### src/rtl/alu_seq_param_if.sv
// Request/result bundle for alu_seq_param: operand side (valid_i/ready_o)
// and result side (valid_o/ready_i) handshakes plus the result payload.
interface alu_seq_param_if #(
  parameter int WIDTH = 8
) ();
  logic [WIDTH-1:0] a_i;
  logic [WIDTH-1:0] b_i;
  logic [3:0]       op_i;
  logic             valid_i;
  logic             ready_o;
  logic [WIDTH-1:0] alu_o;
  logic [WIDTH-1:0] alu_hi_o;
  logic             zero_o;
  logic             neg_o;
  logic             carry_o;
  logic             ovf_o;
  logic             err_o;
  logic             valid_o;
  logic             ready_i;

  // The ALU itself.
  modport slave (
    input  a_i, b_i, op_i, valid_i, ready_i,
    output ready_o, alu_o, alu_hi_o, zero_o, neg_o, carry_o, ovf_o, err_o, valid_o
  );

  // The issuing stage and result consumer.
  modport master (
    output a_i, b_i, op_i, valid_i, ready_i,
    input  ready_o, alu_o, alu_hi_o, zero_o, neg_o, carry_o, ovf_o, err_o, valid_o
  );
endinterface

### src/rtl/alu_seq_param.sv
// Parametrised registered ALU with status flags, a WIDTH-step shift-add
// multiplier and valid/ready handshakes on both the request and result side.
// Results live in one output register until the consumer takes them.
module alu_seq_param #(
  parameter int WIDTH = 8
) (
  input logic             clk,
  input logic             reset_n,
  alu_seq_param_if.slave  bus
);
  localparam int CW = $clog2(WIDTH);

  typedef enum logic [1:0] {IDLE, MUL, LOAD} state_t;

  typedef struct packed {
    logic zero;
    logic neg;
    logic carry;
    logic ovf;
    logic err;
  } flags_t;

  state_t             state_q, state_d;
  logic [CW-1:0]      cnt_q, cnt_d;
  logic [WIDTH-1:0]   mcand_q, mcand_d;
  logic [WIDTH-1:0]   mplier_q, mplier_d;
  logic [2*WIDTH-1:0] acc_q, acc_d;
  logic               valid_q, valid_d;
  logic [WIDTH-1:0]   alu_q, alu_d;
  logic [WIDTH-1:0]   hi_q, hi_d;
  flags_t             flags_q, flags_d;

  logic [WIDTH-1:0]   res_alu;
  flags_t             res_flags;
  flags_t             mul_flags;
  logic [WIDTH:0]     sum_w;
  logic [WIDTH:0]     diff_w;
  logic [WIDTH:0]     step_sum;
  logic [CW-1:0]      sh;
  logic               accept;

  // ready_o never looks at valid_i, so the issuer can wait on it safely.
  assign bus.ready_o = (state_q == IDLE) && (!valid_q || bus.ready_i);
  assign accept      = bus.valid_i && bus.ready_o;

  // Single-cycle result and flags for every opcode except MUL.
  always_comb begin
    sum_w     = {1'b0, bus.a_i} + {1'b0, bus.b_i};
    diff_w    = {1'b0, bus.a_i} - {1'b0, bus.b_i};
    sh        = bus.b_i[CW-1:0];
    res_alu   = '0;
    res_flags = '0;
    case (bus.op_i)
      4'd0: begin
        res_alu         = sum_w[WIDTH-1:0];
        res_flags.carry = sum_w[WIDTH];
        res_flags.ovf   = (bus.a_i[WIDTH-1] == bus.b_i[WIDTH-1]) &&
                          (sum_w[WIDTH-1] != bus.a_i[WIDTH-1]);
      end
      4'd1: begin
        res_alu         = diff_w[WIDTH-1:0];
        res_flags.carry = diff_w[WIDTH];
        res_flags.ovf   = (bus.a_i[WIDTH-1] != bus.b_i[WIDTH-1]) &&
                          (diff_w[WIDTH-1] != bus.a_i[WIDTH-1]);
      end
      4'd2:    res_alu = bus.a_i << sh;
      4'd3:    res_alu = bus.a_i >> sh;
      4'd4:    res_alu = bus.a_i & bus.b_i;
      4'd5:    res_alu = bus.a_i | bus.b_i;
      4'd6:    res_alu = bus.a_i ^ bus.b_i;
      4'd7:    res_alu = {{(WIDTH-1){1'b0}}, (bus.a_i == bus.b_i)};
      4'd8:    res_alu = '0;
      default: res_flags.err = 1'b1;
    endcase
    if (!res_flags.err) begin
      res_flags.zero = (res_alu == '0);
      res_flags.neg  = res_alu[WIDTH-1];
    end
  end

  // One multiplier step and the flags of the finished product.
  always_comb begin
    step_sum        = {1'b0, acc_q[2*WIDTH-1:WIDTH]} +
                      (mplier_q[0] ? {1'b0, mcand_q} : '0);
    mul_flags       = '0;
    mul_flags.zero  = (acc_q[WIDTH-1:0] == '0);
    mul_flags.neg   = acc_q[WIDTH-1];
    mul_flags.carry = |acc_q[2*WIDTH-1:WIDTH];
  end

  // Sequencer: accept requests, run the multiplier, manage the result register.
  always_comb begin
    state_d  = state_q;
    cnt_d    = cnt_q;
    mcand_d  = mcand_q;
    mplier_d = mplier_q;
    acc_d    = acc_q;
    valid_d  = valid_q;
    alu_d    = alu_q;
    hi_d     = hi_q;
    flags_d  = flags_q;
    if (valid_q && bus.ready_i) begin
      valid_d = 1'b0;
    end
    case (state_q)
      IDLE: begin
        if (accept) begin
          if (bus.op_i == 4'd8) begin
            mcand_d  = bus.a_i;
            mplier_d = bus.b_i;
            acc_d    = '0;
            cnt_d    = '0;
            state_d  = MUL;
          end else begin
            alu_d   = res_alu;
            hi_d    = '0;
            flags_d = res_flags;
            valid_d = 1'b1;
          end
        end
      end
      MUL: begin
        acc_d    = {step_sum, acc_q[WIDTH-1:1]};
        mplier_d = mplier_q >> 1;
        cnt_d    = cnt_q + CW'(1);
        if (cnt_q == CW'(WIDTH - 1)) begin
          state_d = LOAD;
        end
      end
      LOAD: begin
        if (!valid_q || bus.ready_i) begin
          alu_d   = acc_q[WIDTH-1:0];
          hi_d    = acc_q[2*WIDTH-1:WIDTH];
          flags_d = mul_flags;
          valid_d = 1'b1;
          state_d = IDLE;
        end
      end
      default: state_d = IDLE;
    endcase
  end

  // State and result registers; reset discards any multiply in flight.
  always_ff @(posedge clk or negedge reset_n) begin
    if (!reset_n) begin
      state_q  <= IDLE;
      cnt_q    <= '0;
      mcand_q  <= '0;
      mplier_q <= '0;
      acc_q    <= '0;
      valid_q  <= 1'b0;
      alu_q    <= '0;
      hi_q     <= '0;
      flags_q  <= '0;
    end else begin
      state_q  <= state_d;
      cnt_q    <= cnt_d;
      mcand_q  <= mcand_d;
      mplier_q <= mplier_d;
      acc_q    <= acc_d;
      valid_q  <= valid_d;
      alu_q    <= alu_d;
      hi_q     <= hi_d;
      flags_q  <= flags_d;
    end
  end

  assign bus.valid_o  = valid_q;
  assign bus.alu_o    = alu_q;
  assign bus.alu_hi_o = hi_q;
  assign bus.zero_o   = flags_q.zero;
  assign bus.neg_o    = flags_q.neg;
  assign bus.carry_o  = flags_q.carry;
  assign bus.ovf_o    = flags_q.ovf;
  assign bus.err_o    = flags_q.err;
endmodule
### src/flat_wrapper.sv
// flat-port wrapper written by rule: the top's interface ports become plain ports
module alu_seq_param_flat 
#(
  parameter int WIDTH = 8
)
  (clk, reset_n, bus_a_i, bus_b_i, bus_op_i, bus_valid_i, bus_ready_i, bus_ready_o, bus_alu_o, bus_alu_hi_o, bus_zero_o, bus_neg_o, bus_carry_o, bus_ovf_o, bus_err_o, bus_valid_o);
  alu_seq_param_if #(.WIDTH(WIDTH)) bus_i ();
  input logic clk;
  input logic reset_n;
  input wire logic [$bits(bus_i.a_i)-1:0] bus_a_i;
  input wire logic [$bits(bus_i.b_i)-1:0] bus_b_i;
  input wire logic [$bits(bus_i.op_i)-1:0] bus_op_i;
  input wire logic [$bits(bus_i.valid_i)-1:0] bus_valid_i;
  input wire logic [$bits(bus_i.ready_i)-1:0] bus_ready_i;
  output wire logic [$bits(bus_i.ready_o)-1:0] bus_ready_o;
  output wire logic [$bits(bus_i.alu_o)-1:0] bus_alu_o;
  output wire logic [$bits(bus_i.alu_hi_o)-1:0] bus_alu_hi_o;
  output wire logic [$bits(bus_i.zero_o)-1:0] bus_zero_o;
  output wire logic [$bits(bus_i.neg_o)-1:0] bus_neg_o;
  output wire logic [$bits(bus_i.carry_o)-1:0] bus_carry_o;
  output wire logic [$bits(bus_i.ovf_o)-1:0] bus_ovf_o;
  output wire logic [$bits(bus_i.err_o)-1:0] bus_err_o;
  output wire logic [$bits(bus_i.valid_o)-1:0] bus_valid_o;
  assign bus_i.a_i = bus_a_i;
  assign bus_i.b_i = bus_b_i;
  assign bus_i.op_i = bus_op_i;
  assign bus_i.valid_i = bus_valid_i;
  assign bus_i.ready_i = bus_ready_i;
  assign bus_ready_o = bus_i.ready_o;
  assign bus_alu_o = bus_i.alu_o;
  assign bus_alu_hi_o = bus_i.alu_hi_o;
  assign bus_zero_o = bus_i.zero_o;
  assign bus_neg_o = bus_i.neg_o;
  assign bus_carry_o = bus_i.carry_o;
  assign bus_ovf_o = bus_i.ovf_o;
  assign bus_err_o = bus_i.err_o;
  assign bus_valid_o = bus_i.valid_o;
  alu_seq_param #(.WIDTH(WIDTH)) u_core (.clk(clk), .reset_n(reset_n), .bus(bus_i));
endmodule
### config.mk
export PLATFORM = ihp-sg13g2
export DESIGN_NAME = alu_seq_param_flat
export DESIGN_NICKNAME = d
export VERILOG_FILES = /design/src/rtl/alu_seq_param_if.sv /design/src/rtl/alu_seq_param.sv /design/src/flat_wrapper.sv
export SDC_FILE = /design/constraint.sdc
export NUM_CORES = 1
export LEC_CHECK = 0
export ABC_AREA = 1
export BUFFER_PORTS_ARGS = -buffer_cell sg13g2_buf_2
export CELL_PAD_IN_SITES_DETAIL_PLACEMENT = 1
export CELL_PAD_IN_SITES_GLOBAL_PLACEMENT = 1
export CORE_UTILIZATION = 31
export CTS_CLUSTER_DIAMETER = 200
export DETAILED_ROUTE_END_ITERATION = 16
export GPL_ROUTABILITY_DRIVEN = 0
export GPL_TIMING_DRIVEN = 1
export PLACE_DENSITY_LB_ADDON = 0.12
export SYNTH_ARGS = -nofsm -noshare
export SYNTH_HDL_FRONTEND = slang
export SYNTH_SLANG_ARGS = --single-unit
### constraint.sdc
create_clock -name clk -period 1.8 [get_ports clk]
set_input_delay 0.09 -clock clk [delete_from_list [all_inputs] [get_ports clk]]
set_output_delay 0.09 -clock clk [all_outputs]
set_load 0.05 [all_outputs]
==> results.py, run 1 <==
metrics = {
    "status": {
        "status": "complete, but fails checks",
        "violations": "max-fanout violations",
    },
    "floorplanning": {
        "dieArea_um2": 36900,
        "initial_core_util": 0.315,
        "coreArea_um2": 24300,
        "die_h_um": 192,
        "die_x_um": 192,
        "rows": 41,
        "taps": 0,
        "io_pins": 47,
    },
    "sta": {
        "max_freq_ghz": 0.628,
        "setup_viol": 0,
        "clock_skew_ps": 2.96,
        "layout_setup_ws_ps": 209,
        "slew_viol_final": 0,
        "rsz0062_at_grt": "no",
        "tns_ps": 0,
        "period_share": 0.884,
        "slew_headroom": 0.793,
        "tightestPinTransition_ps": 518,
        "hold_viol": 0,
        "holdWs_ps": 30.3,
        "drv_fanout": 1,
        "fin_crit_ps": 1590,
    },
    "yosys": {
        "yosysSeqAreaShare": 0.372,
        "syn_inst": 603,
        "synth.distinct_cells": 37,
        "yosys.area.top_type": "dfrbpq_1",
        "synth_area_um2": 7650,
        "syn_avg_cell_area_um2": 12.7,
        "syn_nets": 627,
        "ys_warn_count": 1,
        "yosysMostFrequentCell": "nand2_1",
        "synth_top_cell_area_share": 0.372,
        "yosys_most_used_dff": "dfrbpq_1",
        "synthTopCellsByArea": "dfrbpq_1 (37%), o21ai_1 (9.8%), nand2_1 (9.3%), nor2_1 (5.5%), inv_1 (5.1%)",
        "synth_seq_cells": 58,
        "synthTopCellsByCount": "nand2_1 (98), o21ai_1 (83), inv_1 (72), dfrbpq_1 (58), nor2_1 (58)",
    },
    "job": {
        "cap_violations": 0,
    },
    "grt": {
        "grt_pass1_wl_um": 29400,
        "grt_pass1_vias": 4518,
        "antenna_found_initial": 0,
        "grt_max_degree": 17,
        "grt_usage": 0.0708,
        "grt_remaining_overflow": 0,
    },
    "finish": {
        "drive_above_1_share": 0.174,
        "nets": 711,
        "areaGrowthSynthToFinish_pct": 15.6,
        "diodes": 0,
        "final_cells": 691,
    },
    "clock_network": {
        "cts.sinks": 58,
        "clk_path_buf_depth": 2,
        "clock_latency_ps": 290,
        "numCtsBuffers": 17,
        "htree_levels": 4,
        "cts_root_buffer": "buf_8",
        "cts.clk_slew.worst_paths_ps": 30,
        "cts_tree": "built",
        "post-cts-setup-buffer-count": 0,
    },
    "worst_setup_path": {
        "r2r-start": "u_core.mplier_q[0]$_DFFE_PN0P_",
        "end_kind": "register",
        "crit_family": "simple AND/OR/NAND/NOR gates",
        "cp_max_fo": 7,
        "critPathBufInv": 2,
        "crit_chain": "buf_2 -> buf_1 -> a21oi_1 -> o21ai_1 -> nand2_1 -> nand2_2 -> nand2_1 -> nand2_2 -> nand2_1 -> nand2_2 -> nand2_2 -> nand2_1 -> xor2_1 -> o21ai_1",
        "critPathRequiredTime_ps": 1970,
        "slowest_delay_ps": 250,
        "startpoint": "u_core.mplier_q[0]$_DFFE_PN0P_",
        "worstSetupPathType": "register to register",
        "critPathLaunchType": "register",
        "cp_slowest_cell": "dfrbpq_1",
        "worstPathArrival_ps": 1760,
    },
    "drt": {
        "via_per_inst": 6.04,
        "wirelength_um": 18900,
        "wire_per_inst_um": 27.3,
        "firstDrtPassIters": 5,
        "route.detailed.drc": 0,
        "vias": 4171,
        "ant_nets": 0,
        "drt-initial-drc-count": 247,
    },
    "placement": {
        "dp_slack_ps": 108,
        "port_buffers": 46,
        "dp_hpwl_um": 15700,
        "numPlacedInstances": 667,
    },
    "pwr": {
        "powerDensity_nw_per_um2": 712,
        "vdd_drop_max_v": 0.0106,
        "p_leak_uw": 0.942,
    },
    "min_path": {
        "hp-start": "bus_ready_i",
        "min_path_type": "input pin to register",
    },
}
-- cell families after synthesis --
kind of cell              share of synthesized area
AOI/OAI and AO/OA                             0.172
xor gates and xnor gates                    0.00759
buffers and inverters                         0.105
DFF                                           0.372
muxes                                       0.00949
and+or+nand+nor                               0.334
-- tightest hold or removal path, cell delays in order --
cell,delay [ps]
buf_2,50
nor2b_1,50
nand2_1,50
nand2_1,50
-- final timing paths --
check / end / slack (ps) / depth (start not counted)
setup / recovery: u_core.acc_q[14]$_DFFE_PN0P_ / 210 / 14
setup reg to reg: u_core.acc_q[14]$_DFFE_PN0P_ / 210 / 14
max in group asynchronous: u_core.mcand_q[0]$_DFFE_PN0P_ / 900 / 4
hold / removal: u_core.state_q[1]$_DFFE_PN0P_ / 30 / 4
hold reg to reg: u_core.bus.alu_hi_o[0]$_DFFE_PN0P_ / 290 / 2
min in group asynchronous: u_core.acc_q[4]$_DFFE_PN0P_ / 350 / 2
-- timing repair --
action                     CTS  global route
gates resized for setup      0             1
setup endpoints to repair    0             2
hold endpoints to repair     1             0
hold buffers                 1             0
-- sequential cells by signal, summed over array words and instances (netlist names) --
register             flops
u_core.acc_q            16
u_core.bus.alu_hi_o      8
u_core.bus.alu_o         8
u_core.mcand_q           8
u_core.mplier_q          8
u_core.cnt_q             3
u_core.state_q           2
u_core.bus.carry_o       1
u_core.bus.err_o         1
u_core.bus.ovf_o         1
u_core.bus.valid_o       1
u_core.bus.zero_o        1
-- report_power, final --
part | total, µW | internal [µW] | switching (µW)
Combinational | 1740 | 573 | 1170
Sequential | 2720 | 2480 | 236
Clock | 1830 | 1340 | 494
Total | 6290 | 4390 | 1900
-- layout make-up --
type                            count  area [µm²]
Fill cell                        1835       15400
Timing Repair Buffer               93         782
Multi-Input combinational cell    441        4000
Sequential cell                    58        2840
Clock inverter                      6        32.7
Inverter                           76         435
Clock buffer                       17         749
-- placed cells by master (no fill, tap or decap), types with 2 or more instances in the layout --
master	instances
a21oi_1	39
nand2b_1	12
buf_2	50
a21o_1	7
nor2_2	6
nor3_1	10
o21ai_1	83
inv_2	2
dfrbpq_1	58
nor4_1	4
nor2b_1	13
nand3_1	41
xnor2_1	2
nand2_1	98
a221oi_1	2
nor2_1	58
mux2_1	4
buf_16	16
buf_1	41
nand2_2	32
inv_1	78
xor2_1	2
a22oi_1	7
nand4_1	6
nor3_2	3
nand3b_1	2
nor4_2	2
nand2b_2	3
-- per-stage QoR --
stage,util,total power [µW],cell area [µm²]
after floorplan,-,3960,7650
after global placement,0.332,4450,8040
after detailed placement,0.332,4490,8040
after CTS,0.365,6360,8840
after global routing,0.365,6650,8840
final,0.365,6290,8840
-- per-layer routing --
metal	wire length (µm)	GRT usage	part of all wire
Metal5	0	0	0
Metal2	10200	0.171	0.54
Metal3	8570	0.117	0.45
Metal4	123	0	0.0065
Note: power is estimated with default switching activity, not from simulation.
==> run 2, diff against run 1 <==
--- a/config.mk
+++ b/config.mk
@@ -5,7 +5,6 @@
 export SDC_FILE = /design/constraint.sdc
 export NUM_CORES = 1
 export LEC_CHECK = 0
-export ABC_AREA = 1
 export BUFFER_PORTS_ARGS = -buffer_cell sg13g2_buf_2
 export CELL_PAD_IN_SITES_DETAIL_PLACEMENT = 1
 export CELL_PAD_IN_SITES_GLOBAL_PLACEMENT = 1
==> constraint.sdc (replaced) <==
create_clock -name clk -period 1.8 [get_ports clk]
set_input_delay 0.36 -clock clk [delete_from_list [all_inputs] [get_ports clk]]
set_output_delay 0.36 -clock clk [all_outputs]
set_load 0.05 [all_outputs]
==> run 2 against run 1 <==
The run still ends with max-fanout violations unresolved. Via count increased by 17%. Area after synthesis increased by 13%. First-iteration DRC count increased by 24%. Sequential share of layout area decreased by 4.8 points. Total power increased by 2.4%. Cell count increased by 11%. Synthesized cell count increased by 3.2%. Flip-flop and latch count unchanged. Critical path type is now input pin to register.
==> results.py, run 2 <==
metrics = {
    "status": {
        "status": "complete, but fails checks",
        "violations": "max-fanout violations",
    },
    "clock_network": {
        "numCtsBuffers": 17,
        "cts_root_buffer": "buf_8",
        "cts_tree": "built",
        "cts.sinks": 58,
        "htree_levels": 4,
        "clock_latency_ps": 290,
        "post-cts-setup-buffer-count": 0,
        "cts.clk_slew.worst_paths_ps": 30,
        "clk_path_buf_depth": 2,
    },
    "finish": {
        "utilization": 0.386,
        "diodes": 0,
        "drive_above_1_share": 0.145,
        "areaGrowthSynthToFinish_pct": 20.8,
        "multi_input_area_um2": 4890,
        "final_common_cell": "buf_1",
        "regMostFlops": "u_core.acc_q",
        "mostFrequentLayoutCells": "buf_1 (104), buf_2 (75), dfrbpq_1 (58)",
        "final_area_um2": 10400,
        "fillers": 2008,
        "regArea_um2": 2840,
        "largest_reg_flops": 16,
        "final_cells": 766,
        "nets": 786,
    },
    "yosys": {
        "syn_inst": 622,
        "yosys.area.top_type": "dfrbpq_1",
        "synthTopCellsByArea": "dfrbpq_1 (33%), o21ai_1 (5.8%), mux2_1 (4.2%), nand2_1 (4.2%), nor2_1 (4.0%)",
        "syn_nets": 646,
        "syn_avg_cell_area_um2": 13.9,
        "synthTopCellsByCount": "dfrbpq_1 (58), o21ai_1 (55), nand2_1 (50), nor2_1 (48), buf_1 (41)",
        "yosys_most_used_dff": "dfrbpq_1",
        "ys_warn_count": 1,
        "yosysMostFrequentCell": "dfrbpq_1",
        "synthXorXnorAreaFrac": 0.0506,
        "synth_area_um2": 8610,
        "synth.distinct_cells": 34,
        "muxShareOfSynthArea": 0.0731,
        "synth_comb_area_leader": "simple AND/OR/NAND/NOR gates",
        "synth_top_cell_area_share": 0.330,
        "synth_seq_cells": 58,
        "synth_compound_area_frac": 0.182,
        "synthSimpleGateAreaFrac": 0.261,
        "yosysSeqAreaShare": 0.330,
    },
    "worst_setup_path": {
        "end_kind": "register",
        "worstPathArrival_ps": 1820,
        "cp_max_fo": 8,
        "critPathLaunchType": "input pin",
        "reg2reg_slack_ps": 280,
        "ff2ff_path_depth": 8,
        "worstSetupPathType": "input pin to register",
        "critPathRequiredTime_ps": 1970,
    },
    "sta": {
        "tightestPinTransition_ps": 358,
        "max_freq_ghz": 0.604,
        "setup_viol": 0,
        "rsz0062_at_grt": "no",
        "fin_crit_ps": 1660,
        "layout_setup_ws_ps": 144,
        "tns_ps": 0,
        "hold_viol": 0,
        "slew_headroom": 0.857,
        "clock_skew_ps": 7.93,
        "drv_fanout": 1,
        "period_share": 0.920,
        "slew_viol_final": 0,
    },
    "grt": {
        "grt_max_degree": 17,
        "antenna_found_initial": 0,
        "grt_usage": 0.0751,
        "grt_remaining_overflow": 0,
        "grt_pass1_wl_um": 35400,
        "grt_pass1_vias": 5157,
    },
    "drt": {
        "ant_nets": 0,
        "route.detailed.drc": 0,
        "wirelength_um": 22700,
        "via_per_inst": 6.37,
        "drt-initial-drc-count": 307,
        "firstDrtPassIters": 4,
        "vias": 4877,
        "wire_per_inst_um": 29.7,
    },
    "floorplanning": {
        "taps": 0,
        "die_h_um": 202,
        "coreArea_um2": 27000,
        "io_pins": 47,
        "die_x_um": 202,
        "rows": 43,
        "initial_core_util": 0.319,
        "dieArea_um2": 40700,
    },
    "placement": {
        "dp_hpwl_um": 18900,
        "numPlacedInstances": 743,
        "place_area_um2": 9620,
        "port_buffers": 46,
        "dp_slack_ps": -259,
    },
    "min_path": {
        "min_path_type": "register to register",
        "whs_path_depth": 2,
    },
    "pwr": {
        "powerDensity_nw_per_um2": 619,
        "vdd_drop_max_v": 0.00499,
        "p_leak_uw": 1.02,
    },
    "job": {
        "cap_violations": 0,
    },
}
==> run 2: changes by cell type after synthesis, moves of 12 or more <==
| cell | change |
|---|---|
| buf_1 | +29 |
| buf_2 | +14 |
| inv_1 | -38 |
| nand3_1 | -13 |
| a22oi_1 | +24 |
| o21ai_1 | -28 |
| xnor2_1 | +20 |
| and2_1 | +13 |
| nand4_1 | +12 |
| a221oi_1 | +15 |
| nand2_1 | -48 |
| nand2_2 | -32 |
| mux2_1 | +16 |
==> run 2: through the flow <==
step	power [µW]	hold slack, ps
after detailed placement	4640	280
after floorplan	4070	263
after global routing	6800	305
final	6440	284
after CTS	6500	288
after global placement	4590	272
==> run 2: timing repair <==
action                     CTS  global route
hold buffers                 0             0
setup endpoints to repair    0             1
resized for setup            0             2
==> run 2: where the power goes <==
part	internal (µW)	total [µW]	switching (µW)
logic	760	1840	1080
registers	2430	2780	345
clock network	1340	1830	489
total	4530	6440	1910
==> run 2: final timing paths <==
| path | from | to |
|---|---|---|
| max | bus_b_i[1] | u_core.bus.zero_o$_DFFE_PN0P_ |
| min | u_core.bus.err_o$_DFFE_PN0P_ | u_core.bus.err_o$_DFFE_PN0P_ |
| max reg2reg | u_core.state_q[0]$_DFFE_PN0P_ | u_core.bus.zero_o$_DFFE_PN0P_ |
| min reg2reg | u_core.bus.err_o$_DFFE_PN0P_ | u_core.bus.err_o$_DFFE_PN0P_ |
| max in group asynchronous | reset_n | u_core.bus.alu_o[4]$_DFFE_PN0P_ |
| min in group asynchronous | reset_n | u_core.mplier_q[2]$_DFFE_PN0P_ |
==> run 2: cell families (layout without fill, tap and decap cells) <==
kind of cell | after synthesis | in the layout
AND/OR/NAND/NOR | 248 | 248
XOR/XNOR | 30 | 30
AO/OA/AOI/OAI | 151 | 151
multiplexers | 27 | 27
flip-flops | 58 | 58
buffers and inverters | 108 | 252
==> run 2: layout make-up <==
| class | count | area share |
|---|---|---|
| multi-input cells | 456 | 0.469 |
| flip-flops and latches | 58 | 0.273 |
| inverters | 35 | 0.0185 |
| clock buffers | 17 | 0.0720 |
| repair buffers | 194 | 0.164 |
| clock inverters | 6 | 0.00314 |
==> run 2: per-layer routing <==
metal   wire, µm  share of wire  GRT usage
Metal2     12200           0.54      0.186
Metal3     10300           0.45      0.121
Metal4       269          0.012          0
Metal5         0              0          0
==> run 2: critical path, stage by stage <==
cell and delay [ps]:
buf_2 60, buf_4 90, buf_2 120, mux4_1 160, nand3_1 50, nand3_1 80, nor4_1 190, buf_2 140
and3_1 120, and4_1 180, and4_1 160, a21o_1 100
==> run 3, diff against run 2 <==
--- a/config.mk
+++ b/config.mk
@@ -8,12 +8,13 @@
 export BUFFER_PORTS_ARGS = -buffer_cell sg13g2_buf_2
 export CELL_PAD_IN_SITES_DETAIL_PLACEMENT = 1
 export CELL_PAD_IN_SITES_GLOBAL_PLACEMENT = 1
+export CORE_MARGIN = 20
 export CORE_UTILIZATION = 31
 export CTS_CLUSTER_DIAMETER = 200
 export DETAILED_ROUTE_END_ITERATION = 16
 export GPL_ROUTABILITY_DRIVEN = 0
 export GPL_TIMING_DRIVEN = 1
-export PLACE_DENSITY_LB_ADDON = 0.12
+export PLACE_DENSITY_LB_ADDON = 0.1
 export SYNTH_ARGS = -nofsm -noshare
 export SYNTH_HDL_FRONTEND = slang
 export SYNTH_SLANG_ARGS = --single-unit
==> run 3 against run 2 <==
The run still ends with max-fanout violations unresolved. Clock skew rose by 1.0 ps. Global-route usage is 0.14 points lower. Utilization shrank 0.24 points. First-iteration DRC count is 21% lower. Die area is 5.0% higher. Non-clock buffer count is 3 lower. Via count grew 0.66%. Critical endpoint unchanged.
==> results.py, run 3 (synthesis results as in run 2) <==
metrics = {
    "finish": {
        "areaGrowthSynthToFinish_pct": 20.1,
        "largest_reg_flops": 16,
        "drive_above_1_share": 0.136,
        "final_common_cell": "buf_1",
        "fillers": 1972,
        "final_cells": 763,
        "regMostFlops": "u_core.acc_q",
        "mostFrequentLayoutCells": "buf_1 (109), buf_2 (75), dfrbpq_1 (58)",
        "nets": 783,
        "utilization": 0.383,
        "diodes": 0,
    },
    "clock_network": {
        "clk_path_buf_depth": 2,
        "clock_latency_ps": 290,
        "cts.sinks": 58,
        "cts.clk_slew.worst_paths_ps": 30,
        "cts_tree": "built",
        "cts_root_buffer": "buf_8",
        "numCtsBuffers": 17,
        "htree_levels": 4,
    },
    "sta": {
        "slew_viol_final": 0,
        "rsz0062_at_grt": "no",
        "setup_viol": 0,
        "clock_skew_ps": 8.96,
        "drv_fanout": 1,
        "tns_ps": 0,
        "holdWs_ps": 281,
        "max_freq_ghz": 0.598,
        "period_share": 0.929,
        "slew_headroom": 0.867,
        "fin_crit_ps": 1670,
        "tightestPinTransition_ps": 332,
        "hold_viol": 0,
    },
    "worst_setup_path": {
        "crit_chain": "buf_2 -> buf_1 -> buf_1 -> mux4_1 -> a22oi_1 -> nand3_1 -> a221oi_1 -> buf_2 -> and4_1 -> and4_1 -> a21o_1",
        "worstSetupPathType": "input pin to register",
        "end_kind": "register",
        "critPathLaunchType": "input pin",
        "worstPathArrival_ps": 1850,
        "cp_slowest_cell": "buf_1",
        "slowest_delay_ps": 190,
        "critPathRequiredTime_ps": 1980,
        "cp_max_fo": 8,
    },
    "floorplanning": {
        "dieArea_um2": 42700,
        "taps": 0,
        "initial_core_util": 0.319,
        "die_h_um": 207,
        "rows": 43,
        "coreArea_um2": 27000,
        "die_x_um": 207,
        "io_pins": 47,
    },
    "pwr": {
        "switchingPower_uw": 1920,
        "p_leak_uw": 1.03,
        "vdd_drop_max_v": 0.00843,
        "internal_power_uw": 4520,
        "comb_power_share": 0.284,
        "seq_power_share": 0.431,
        "clkPwrFrac": 0.285,
        "power.total_uw": 6430,
        "powerDensity_nw_per_um2": 622,
        "switching_share": 0.298,
    },
    "grt": {
        "use_metal3": 0.116,
        "grt_max_degree": 17,
        "metal4_usage": 0,
        "grt_pass1_wl_um": 35900,
        "grt_remaining_overflow": 0,
        "gr-usage-metal2": 0.187,
        "grt_pass1_vias": 5221,
        "top_usage_layer": "Metal2",
        "grt_usage": 0.0738,
        "antenna_found_initial": 0,
    },
    "job": {
        "cap_violations": 0,
    },
    "status": {
        "violations": "max-fanout violations",
        "status": "complete, but fails checks",
    },
    "drt": {
        "ant_nets": 0,
        "wirelength_um": 23000,
        "wire_per_inst_um": 30.1,
        "vias": 4909,
        "via_per_inst": 6.43,
        "drt-initial-drc-count": 243,
        "firstDrtPassIters": 4,
        "route.detailed.drc": 0,
    },
    "placement": {
        "numPlacedInstances": 740,
        "dp_hpwl_um": 19000,
        "port_buffers": 46,
    },
    "min_path": {
        "min_path_type": "input pin to async pin",
    },
}
## run 3: changes by cell type in the layout (fill, tap and decap cells not counted), sizes merged
cell  delta
buf      -3
## run 3: final cells by class
type,count,area [µm²],area share
clock buffers,17,749,0.0724
repair buffers,191,1630,0.158
clock inverters,6,32.7,0.00316
inverters,35,192,0.0186
flip-flops and latches,58,2840,0.275
multi-input cells,456,4900,0.473
## run 3: stage by stage
step                      area [µm²]  worst slack (ps)
after floorplan                 8610              72.0
after global placement          9550              -191
after detailed placement        9550              -225
after CTS                      10300              81.1
after global routing           10300              23.6
final                          10300               127
## run 3: layer usage
layer / wire length (µm) / vias to the layer above
Metal3: 10200 / 90
Metal5: 0 / -
Metal2: 12000 / 2305
Metal1: - / 2514
Metal4: 718 / 0
## run 3: critical path, delay by kind of cell
kind	cells	cell delay [ps]
muxes	1	190
and+or+nand+nor	3	420
AOI/OAI and AO/OA	3	360
buffers and inverters	4	540
## run 3: path summary, 6_finish.rpt
check                                          startpoint                             end  slack, ps  depth (start not counted)
max                                            bus_b_i[1]   u_core.bus.zero_o$_DFFE_PN0P_        130                         11
min reg2reg                u_core.bus.carry_o$_DFFE_PN0P_  u_core.bus.carry_o$_DFFE_PN0P_        280                          2
max reg2reg                 u_core.state_q[0]$_DFFE_PN0P_   u_core.bus.zero_o$_DFFE_PN0P_        350                          7
min in group clk           u_core.bus.carry_o$_DFFE_PN0P_  u_core.bus.carry_o$_DFFE_PN0P_        280                          2
max in group asynchronous                         reset_n  u_core.mplier_q[6]$_DFFE_PN0P_       1050                          3
min                                               reset_n     u_core.acc_q[8]$_DFFE_PN0P_        280                          1
## run 3: timing repair
item | CTS | global route
endpoints found under the setup margin | 0 | 1
resized for setup | 0 | 1
hold buffers | 0 | 0
setup buffers | 0 | 0
## run 3: power by group through the flow
stage | logic, µW | clock network [µW] | registers, µW
2_1_floorplan | 1290 | 0 | 2780
3_3_place_gp | 1790 | 0 | 2780
3_5_place_dp | 1840 | 0 | 2800
4_1_cts | 1840 | 1870 | 2790
5_1_grt | 2020 | 1920 | 2840
6_report | 1830 | 1830 | 2770
